<file path="src/rtl/divisor_secuencial.sv">
// -----------------------------------------------------------------------------
// divisor_secuencial
//   Sequential unsigned restoring divider. One quotient bit is resolved per
//   clock: the block presents {R,Qmsb} and D to an external restador, then
//   keeps the difference (carry out = 1) or the shifted remainder (carry
//   out = 0). A result is ready after WIDTH iteration cycles.
//
// Ports
//   clk, rst          rising-edge clock, synchronous active-high reset
//   inicio            start request, only honoured in IDLE
//   dividendo/divisor operands, captured when inicio is accepted
//   res_minuendo      to restador: {R[WIDTH-2:0], Q[WIDTH-1]}
//   res_sustraendo    to restador: D
//   res_resta         from restador: (minuendo - sustraendo) mod 2^WIDTH
//   res_cout          from restador: 1 when minuendo >= sustraendo
//   cociente/residuo  registered quotient / remainder
//   ocupado           high while in CALC or FIN
//   listo             one-cycle done pulse (asserted during FIN)
//   div_cero          divide-by-zero flag, held until the next accepted start
// -----------------------------------------------------------------------------
module divisor_secuencial #(
    parameter int WIDTH = 5,
    parameter int CW    = 3
) (
    input  logic             clk,
    input  logic             rst,
    input  logic             inicio,
    input  logic [WIDTH-1:0] dividendo,
    input  logic [WIDTH-1:0] divisor,
    output logic [WIDTH-1:0] res_minuendo,
    output logic [WIDTH-1:0] res_sustraendo,
    input  logic [WIDTH-1:0] res_resta,
    input  logic             res_cout,
    output logic [WIDTH-1:0] cociente,
    output logic [WIDTH-1:0] residuo,
    output logic             ocupado,
    output logic             listo,
    output logic             div_cero
);

    localparam logic [1:0] S_IDLE = 2'd0;
    localparam logic [1:0] S_CALC = 2'd1;
    localparam logic [1:0] S_FIN  = 2'd2;

    localparam logic [CW-1:0] ULTIMA = CW'(WIDTH - 1);

    logic [1:0]       estado;
    logic [WIDTH-1:0] r;      // partial remainder
    logic [WIDTH-1:0] q;      // dividend shifting out, quotient shifting in
    logic [WIDTH-1:0] d;      // latched divisor
    logic [CW-1:0]    cnt;

    logic [WIDTH-1:0] r_sig;
    logic [WIDTH-1:0] q_sig;

    // The shifted remainder always fits in WIDTH bits: before iteration k the
    // remainder is below 2^(k-1), so no extra carry bit is carried along.
    assign res_minuendo   = {r[WIDTH-2:0], q[WIDTH-1]};
    assign res_sustraendo = d;

    always_comb begin
        r_sig = res_minuendo;
        q_sig = {q[WIDTH-2:0], 1'b0};
        if (res_cout) begin
            r_sig = res_resta;
            q_sig = {q[WIDTH-2:0], 1'b1};
        end
    end

    always_ff @(posedge clk) begin
        if (rst) begin
            estado   <= S_IDLE;
            r        <= '0;
            q        <= '0;
            d        <= '0;
            cnt      <= '0;
            cociente <= '0;
            residuo  <= '0;
            ocupado  <= 1'b0;
            listo    <= 1'b0;
            div_cero <= 1'b0;
        end else begin
            listo <= 1'b0;
            case (estado)
                S_IDLE: begin
                    if (inicio) begin
                        ocupado <= 1'b1;
                        if (divisor == '0) begin
                            // Nothing to iterate: publish the result directly.
                            cociente <= '1;
                            residuo  <= dividendo;
                            div_cero <= 1'b1;
                            listo    <= 1'b1;
                            estado   <= S_FIN;
                        end else begin
                            q        <= dividendo;
                            d        <= divisor;
                            r        <= '0;
                            cnt      <= '0;
                            div_cero <= 1'b0;
                            estado   <= S_CALC;
                        end
                    end
                end
                S_CALC: begin
                    r   <= r_sig;
                    q   <= q_sig;
                    cnt <= cnt + CW'(1);
                    if (cnt == ULTIMA) begin
                        cociente <= q_sig;
                        residuo  <= r_sig;
                        listo    <= 1'b1;
                        estado   <= S_FIN;
                    end
                end
                S_FIN: begin
                    ocupado <= 1'b0;
                    estado  <= S_IDLE;
                end
                default: begin
                    ocupado <= 1'b0;
                    estado  <= S_IDLE;
                end
            endcase
        end
    end

endmodule

</file>
<file path="config.mk">
export PLATFORM = ihp-sg13g2
export DESIGN_NAME = divisor_secuencial
export DESIGN_NICKNAME = d
export VERILOG_FILES = /design/src/rtl/divisor_secuencial.sv
export SDC_FILE = /design/constraint.sdc
export NUM_CORES = 1
export LEC_CHECK = 0
export BUFFER_PORTS_ARGS = -buffer_cell sg13g2_buf_2
export CAP_MARGIN = 10
export CORE_ASPECT_RATIO = 0.7
export CORE_MARGIN = 24
export CORE_UTILIZATION = 54
export DETAILED_ROUTE_END_ITERATION = 7
export HOLD_SLACK_MARGIN = 0.06
export PLACE_DENSITY = 0.81
export SLEW_MARGIN = 40
export SYNTH_ARGS = -nofsm -noshare
export SYNTH_HDL_FRONTEND = slang
export SYNTH_SLANG_ARGS = --single-unit
</file>
<file path="constraint.sdc">
create_clock -name clk -period 1.17 [get_ports clk]
set_input_delay 0.0585 -clock clk [delete_from_list [all_inputs] [get_ports clk]]
set_output_delay 0.0585 -clock clk [all_outputs]
set_load 0.01 [all_outputs]
</file>
==> flow_summary.toml, run 1 <==
[final_layout]
syn_to_final_growth_pct = 26.3
antenna_cells = 0
final_nets = 285
drive_gt1_frac = 0.212
utilization = 0.750
finalInstanceArea_um2 = 3780

[floorplan]
die_y_um = 110
core_um2 = 5030
fp.dieW_um = 137
rows = 15
io_pins = 42
initial_core_util = 0.594
tap_cells = 0
fp.dieArea_um2 = 15100

[cts]
clock_latency_ns = 0.23
clock_sinks = 32
cts-htree-levels = 3
clk_pin_slew_ns = 0.04
cts_tree = "built"
cts_made_buffers = 9
ctsLongestPathBuffers = 2
cts-root-buf = "buf_4"

[logic_synthesis]
synth_comb_area_leader = "simple AND/OR/NAND/NOR gates"
synthXorXnorAreaFrac = 0
netlist_area_um2 = 2990
synth_flop_cell = "dfrbpq_1"
synth_warnings = 1
yosys.area_share.simple = 0.220
synth_cells = 175
synth.area.mux_share = 0.0667
synth_compound_area_frac = 0.127
avgSynthCellArea_um2 = 17.1
post_synth_num_cell_types = 27
ys_ff_latch = 32
ys_seq_area_frac = 0.524

[power_and_ir_drop]
p_per_area_nw_per_um2 = 610
p_leak_nw = 102
peakVddDrop_mv = 6.27

[sta]
rsz0062_at_grt = "no"
fanout_violations = 0
setup_viol = 0
fin_crit_sh = 0.921
hold_viol_final = 0
tns_ns = 0
fin_hold_ws_ns = 0.0993
fin_skew_ns = 0.00650
slew_headroom = 0.920
fmax_ghz = 0.928
report.final.slew_viol_count = 0
period_minus_slack_ns = 1.08
worstMarginPinSlew_ns = 0.202

[global_routing]
grt_usage = 0.0603
antenna_found_initial = 0
grt_pass1_wl_um = 10000
globalRoutemetal3Util = 0.0868
grt_pass1_vias = 1497
busiest_layer = "Metal2"
grt_max_degree = 9
overflow = 0
metal4_usage = 0.00240
use_metal2 = 0.162

[routing]
drtPass1Iterations = 4
wl_metal4_um = 208
drc = 0
wl_metal3_um = 2650
vias = 1497
wire_per_inst_um = 24.2
metal2_length_um = 3540
via_per_inst = 5.67
detail_route.iter0.violations = 173
ant_nets = 0
wl_um = 6400

[placed_design]
place_congestion = 0.507
dpl-instance-area_um2 = 3540
port_buffers = 41
hpwl_um = 5050

[min_path]
min_path_type = "input port to register"

[critical_path]
crit_path_start_kind = "register"
cp.required_ns = 1.27
path_class = "register to register"
cp.arrival_ns = 1.18
worstPathCellList = "nor2b_2 -> buf_1 -> o21ai_1 -> a21oi_1 -> mux2_1"
path_delay_family = "compound AO/OA/AOI/OAI gates"
worstSetupEndpointType = "register"
cp_max_fo = 8
cp_slowest_cell = "buf_1"
worst-path-buf-inv = 1
cpPeakStageDelay_ns = 0.21

[outcome]
outcome = "complete, no violations"

[job]
max_cap_violations = 0
-- metal layers --
metal,vias to the layer above,part of all wire
Metal5,-,0
Metal4,0,0.033
Metal2,668,0.55
Metal3,48,0.41
Metal1,781,-
-- where the power goes --
| group | internal (mW) | switching, mW |
|---|---|---|
| Clock | 0.280 | 0.246 |
| Sequential | 1.53 | 0.0188 |
| Combinational | 0.105 | 0.124 |
-- logic make-up after synthesis --
kind of cell	after synthesis
buf+inv	19
flops	32
mux	11
compound gates	41
simple gates	71
other cells	1
-- registers in the layout, summed over array words and instances (netlist names) --
register and cells:
cociente 5, q 5, res_sustraendo 5, residuo 5, r 4, cnt 3, estado 2, div_cero 1
listo 1, ocupado 1
-- layout by cell type (no fill, tap or decap), types with 10 or more instances in the layout --
cell / instances
buf_2: 43
dfrbpq_1: 32
tiehi: 32
a21oi_1: 25
nand2_1: 15
buf_1: 15
nor3_1: 14
o21ai_1: 14
mux2_1: 11
nor2b_1: 10
-- what timing repair did --
item | in CTS | in global routing
hold endpoints to repair | 5 | 0
hold buffers | 5 | 0
endpoints found under the setup margin | 0 | 9
setup buffers | 0 | 3
gates resized for setup | 0 | 0
-- worst paths after layout --
check               start    endpoint  slack, ns  depth (start not counted)
max             estado[0]  residuo[1]       0.09                          5
max reg2reg     estado[0]  residuo[1]       0.09                          5
min reg2reg        cnt[1]      cnt[1]       0.30                          2
min          res_resta[0]        r[0]        0.1                          3
-- worst register-to-register path, delay by kind of cell, from the launching register on --
family          cells  stage delay (ns)
buf+inv             1             0.21
mux                 1             0.13
simple gates        1             0.19
compound gates      2             0.23
flops               1             0.20
-- area by class of cell --
| cell class | count | area [um^2] |
|---|---|---|
| multi-input combinational | 123 | 1240 |
| fill | 219 | 1260 |
| inverter | 5 | 29.0 |
| timing repair buffer | 63 | 581 |
| sequential | 32 | 1570 |
| clock buffer | 9 | 131 |
| tie | 32 | 232 |
-- cell usage after synthesis (2+ instances only) --
cell type | count | area share
nand3b_1 | 3 | 0.013
a21oi_1 | 25 | 0.076
nor2_1 | 4 | 0.0097
nor2b_1 | 10 | 0.030
buf_4 | 4 | 0.019
nand3_1 | 2 | 0.0061
inv_1 | 4 | 0.0073
o21ai_1 | 14 | 0.042
nand2b_1 | 9 | 0.027
buf_1 | 8 | 0.019
mux2_1 | 11 | 0.067
and2_1 | 4 | 0.012
dfrbpq_1 | 32 | 0.52
nor3_1 | 14 | 0.042
nor4_1 | 5 | 0.018
nand2_1 | 15 | 0.036
-- metrics by stage --
stage | power (mW) | worst slack, ns | std cells
after detailed placement | 1.78 | 0.0728 | 247
after global routing | 2.39 | 0.00261 | 264
final | 2.31 | 0.0924 | 264
after floorplan | 1.70 | 0.270 | 206
after CTS | 2.31 | 0.0292 | 261
after global placement | 1.76 | 0.157 | 247
No activity file was read; power rests on OpenSTA's default activity.
==> run 2, diff against run 1 <==
--- a/config.mk
+++ b/config.mk
@@ -7,12 +7,12 @@
 export LEC_CHECK = 0
 export BUFFER_PORTS_ARGS = -buffer_cell sg13g2_buf_2
 export CAP_MARGIN = 10
-export CORE_ASPECT_RATIO = 0.7
-export CORE_MARGIN = 24
-export CORE_UTILIZATION = 54
+export CORE_MARGIN = 20
+export CORE_UTILIZATION = 55
+export CTS_BUF_LIST = sg13g2_buf_4
 export DETAILED_ROUTE_END_ITERATION = 7
 export HOLD_SLACK_MARGIN = 0.06
-export PLACE_DENSITY = 0.81
+export PLACE_DENSITY = 0.83
 export SLEW_MARGIN = 40
 export SYNTH_ARGS = -nofsm -noshare
 export SYNTH_HDL_FRONTEND = slang
==> run 2 against run 1 <==
  * Final area grew 1.5%
  * Critical path depth grew 2
  * Fmax shrank 7.0%
  * Global-route usage grew 0.71 points
  * Count of clock-buffer cells in the layout is the same
  * Sequential share of layout area shrank 0.63 points
  * Routed wire length shrank 9.1%
  * Flip-flop and latch count is the same
==> flow_summary.toml, run 2 (synthesis gave the netlist of run 1 again) <==
[cts]
cts-root-buf = "buf_4"
cts_made_buffers = 9
cts_tree = "built"
clk_pin_slew_ns = 0.04
cts-htree-levels = 3
clock_sinks = 32
clock_latency_ns = 0.22
ctsLongestPathBuffers = 2

[sta]
period_minus_slack_ns = 1.16
hold_viol_final = 0
fin_skew_ns = 0.00421
finalWorstSetupSlack_ns = 0.0109
fin_crit_sh = 0.991
fin_hold_ws_ns = 0.0843
fmax_ghz = 0.863
slew_headroom = 0.924
worstMarginPinSlew_ns = 0.190
tns_ns = 0
setup_viol = 0
report.final.slew_viol_count = 0
fanout_violations = 0
rsz0062_at_grt = "no"

[power_and_ir_drop]
p_leak_nw = 94.4
peakVddDrop_mv = 6.05
p_per_area_nw_per_um2 = 605

[routing]
ant_nets = 0
wl_um = 5820
vias = 1449
drc = 0
detail_route.iter0.violations = 86
via_per_inst = 5.45
drtPass1Iterations = 4
wire_per_inst_um = 21.9

[final_layout]
final_nets = 287
final_cell_mix = "43 x buf_2, 32 x dfrbpq_1, 32 x tiehi"
syn_to_final_growth_pct = 28.3
final_common_cell = "buf_2"
drive_gt1_frac = 0.222
antenna_cells = 0
fill_cells = 227

[critical_path]
crit_path_start_kind = "input port"
startpoint = "divisor[0]"
cp_common_cell = "nor3_1"
cp_max_fo = 4
path_class = "input port to register"
cp.arrival_ns = 1.23
path_delay_family = "simple AND/OR/NAND/NOR gates"
worstReg2RegStart = "estado[0]"
cp.required_ns = 1.24
cpPeakStageDelay_ns = 0.36
worstPathCellList = "dlygate4sd3_1 -> buf_2 -> nor4_2 -> and4_2 -> buf_1 -> nor3_1 -> nor3_1"
cp_slowest_cell = "dlygate4sd3_1"
worst-path-buf-inv = 3
worstSetupEndpointType = "register"

[global_routing]
grt_pass1_vias = 1485
grt_usage = 0.0674
grt_max_degree = 9
antenna_found_initial = 0
grt_pass1_wl_um = 9190
overflow = 0

[job]
max_cap_violations = 0

[floorplan]
initial_core_util = 0.598
io_pins = 42
rows = 18
fp.dieW_um = 114
tap_cells = 0
fp.dieArea_um2 = 12900
core_um2 = 5000
die_y_um = 114

[outcome]
outcome = "complete, no violations"

[placed_design]
place_congestion = 0.482
port_buffers = 41
hpwl_um = 4500
place_ws_ns = 0.0298

[min_path]
hold_start = "res_resta[2]"
min_path_type = "input port to register"
run 2: cell types whose count changed in the layout (fill, tap and decap cells not counted):
cell	change
buf_1	-1
dlygate4sd3_1	+1
buf_8	+2
and4_2	+1
and4_1	-1
run 2: area by class of cell:
type / instances / area [um^2] / share of cell area
timing repair buffer: 65 / 637 / 0.166
inverter: 5 / 29.0 / 0.00757
multi-input combinational: 123 / 1240 / 0.323
clock buffer: 9 / 131 / 0.0341
tie: 32 / 232 / 0.0605
sequential: 32 / 1570 / 0.409
run 2: path summary, 6_finish.rpt:
kind            endpoint  slack, ns  cells after the start
max          cociente[1]       0.01                      7
min reg2reg       cnt[1]       0.30                      2
min                 r[2]       0.08                      3
max reg2reg         q[2]       0.14                      6
run 2: what timing repair did:
| item | in CTS | in global routing |
|---|---|---|
| endpoints found under the hold margin | 8 | 0 |
| endpoints found under the setup margin | 1 | 2 |
| pin swaps | 1 | 0 |
| resized for setup | 0 | 1 |
| setup buffers | 2 | 0 |
| hold buffers | 6 | 0 |
| cloned | 0 | 0 |
run 2: worst reg2reg max path: stages, from the launching register on:
cell      delay [ns]
dfrbpq_1        0.21
nor2b_2         0.15
buf_8           0.10
buf_1           0.14
mux2_1          0.19
nand2_1         0.05
a21oi_1         0.07
run 2: per-stage QoR:
stage                     power (mW)   util  instance area, um^2  std cells
after global placement          1.78  0.718                 3590        249
final                           2.32  0.768                 3840        266
after detailed placement        1.78  0.718                 3590        249
after floorplan                 1.70      -                 3220        206
after global routing            2.41  0.768                 3840        266
after CTS                       2.33  0.767                 3830        266
run 2: report_power, final:
group          internal, mW  total (mW)  switching, mW
Sequential             1.53        1.55         0.0190
Combinational         0.116       0.238          0.121
Clock                 0.281       0.534          0.254
run 2: routing by layer:
layer | GRT usage | wire, um
Metal2 | 0.176 | 3200
Metal3 | 0.103 | 2390
Metal4 | 0 | 221
Metal5 | 0 | 0
==> run 3, diff against run 2 <==
--- a/config.mk
+++ b/config.mk
@@ -13,6 +13,7 @@
 export DETAILED_ROUTE_END_ITERATION = 7
 export HOLD_SLACK_MARGIN = 0.06
 export PLACE_DENSITY = 0.83
+export REMOVE_ABC_BUFFERS = 1
 export SLEW_MARGIN = 40
 export SYNTH_ARGS = -nofsm -noshare
 export SYNTH_HDL_FRONTEND = slang
==> run 3 against run 2 <==
  * Largest power group unchanged
  * First-iteration DRC count fell by 5.8%
  * Final cell count rose by 0.38%
  * Highest routed layer unchanged
  * Register-to-register slack barely moved
  * Critical endpoint is now r[2]
  * Count of clock-buffer cells in the layout did not move
  * Non-clock buffer count rose by 1
  * Critical path depth rose by 1
  * Critical path type unchanged
==> flow_summary.toml, run 3 (synthesis gave the netlist of run 1 again) <==
[sta]
rsz0062_at_grt = "yes"
fanout_violations = 0
worstMarginPinSlew_ns = 0.202
slew_headroom = 0.920
setup_viol = 0
fmax_ghz = 0.882
period_minus_slack_ns = 1.13
report.final.slew_viol_count = 0
fin_hold_ws_ns = 0.0858
hold_viol_final = 0
fin_skew_ns = 0.00779
fin_crit_sh = 0.969

[placed_design]
port_buffers = 41
hpwl_um = 4620
dpl-instance-area_um2 = 3560
place_congestion = 0.489

[final_layout]
finalInstanceArea_um2 = 3810
final_common_cell = "buf_2"
final_nets = 288
drive_gt1_frac = 0.221
syn_to_final_growth_pct = 27.4
utilization = 0.762
antenna_cells = 0
final_cell_mix = "45 x buf_2, 32 x dfrbpq_1, 32 x tiehi"

[cts]
cts-htree-levels = 3
clock_latency_ns = 0.22
clk_pin_slew_ns = 0.04
cts-root-buf = "buf_4"
cts_tree = "built"
clock_sinks = 32
ctsLongestPathBuffers = 2
cts_made_buffers = 9

[global_routing]
grt_usage = 0.0676
antenna_found_initial = 0
grt_max_degree = 9
overflow = 0
grt_pass1_vias = 1558
grt_pass1_wl_um = 9350

[floorplan]
initial_core_util = 0.598
fp.dieW_um = 114
rows = 18
fp.dieArea_um2 = 12900
io_pins = 42
core_um2 = 5000
tap_cells = 0
die_y_um = 114

[routing]
vias = 1464
via_per_inst = 5.48
wl_um = 5910
drtPass1Iterations = 4
detail_route.iter0.violations = 81
ant_nets = 0
wire_per_inst_um = 22.1
drc = 0

[critical_path]
worstSetupEndpointType = "register"
cp_max_fo = 7
cp_slowest_cell = "dlygate4sd3_1"
regToRegSetupSlack_ns = 0.15
r2r_cells = 4
worstReg2RegStart = "estado[1]"
cp.arrival_ns = 1.21
cp.required_ns = 1.25
crit_path_start_kind = "input port"
reg2reg_to = "residuo[2]"
cpPeakStageDelay_ns = 0.37
path_class = "input port to register"
worst-path-buf-inv = 4
worstPathCellList = "dlygate4sd3_1 -> buf_2 -> nor4_2 -> a221oi_1 -> buf_2 -> buf_1 -> nand3b_1 -> o21ai_1"
path_delay_family = "buffers and inverters"
cp_common_cell = "buf_2"

[min_path]
hold_depth = 3
min_path_type = "input port to register"
hold_start = "res_resta[0]"
hold-path-endpoint = "r[0]"

[job]
max_cap_violations = 0

[power_and_ir_drop]
p_leak_nw = 94.0
p_per_area_nw_per_um2 = 607
peakVddDrop_mv = 6.02
total_power_mw = 2.31

[outcome]
outcome = "complete, no violations"
[run 3: where the power goes]
part	switching, mW	internal (mW)
Sequential	0.0189	1.53
Combinational	0.121	0.107
Clock	0.253	0.281
Total	0.393	1.92
[run 3: final cells by class]
type                    count  area [um^2]
tie cells                  32          232
flip-flops and latches     32         1570
clock buffers               9          131
multi-input cells         123         1240
inverters                   5         29.0
repair buffers             66          606
fillers                   231         1190
[run 3: routing by layer]
metal,GRT usage,part of all wire,wire (um)
Metal2,0.176,0.53,3150
Metal3,0.102,0.42,2490
Metal4,0.00152,0.046,269
Metal5,0,0,0
[run 3: timing repair]
| action | CTS | global route |
|---|---|---|
| gates resized for setup | 0 | 5 |
| hold buffers | 5 | 0 |
| setup buffers | 0 | 3 |
| endpoints found under the hold margin | 5 | 0 |
| setup endpoints to repair | 0 | 12 |
[run 3: worst max path at each step]
stage,from,to,slack [ns],depth (start not counted)
6_report,divisor[3],r[2],0.04,8
4_1_cts,divisor[2],q[3],0.01,8
5_1_grt,divisor[3],q[2],-0.01,8
2_1_floorplan,estado[1],residuo[0],-0.003,4
3_3_place_gp,estado[1],cociente[3],0.18,5
3_5_place_dp,divisor[0],q[3],0.15,7
[run 3: metrics by stage]
step	TNS, ns	std cells	setup WS [ns]
floorplan	-0.0148	192	-0.00296
global placement	0	250	0.182
detailed placement	0	250	0.145
CTS	0	264	0.0121
global route	-0.0199	267	-0.0115
finish	0	267	0.0362
[run 3: tightest hold or removal path, delay by kind of cell]
family | cells | cell delay (ns)
buf+inv | 1 | 0.06
compound gates | 2 | 0.16
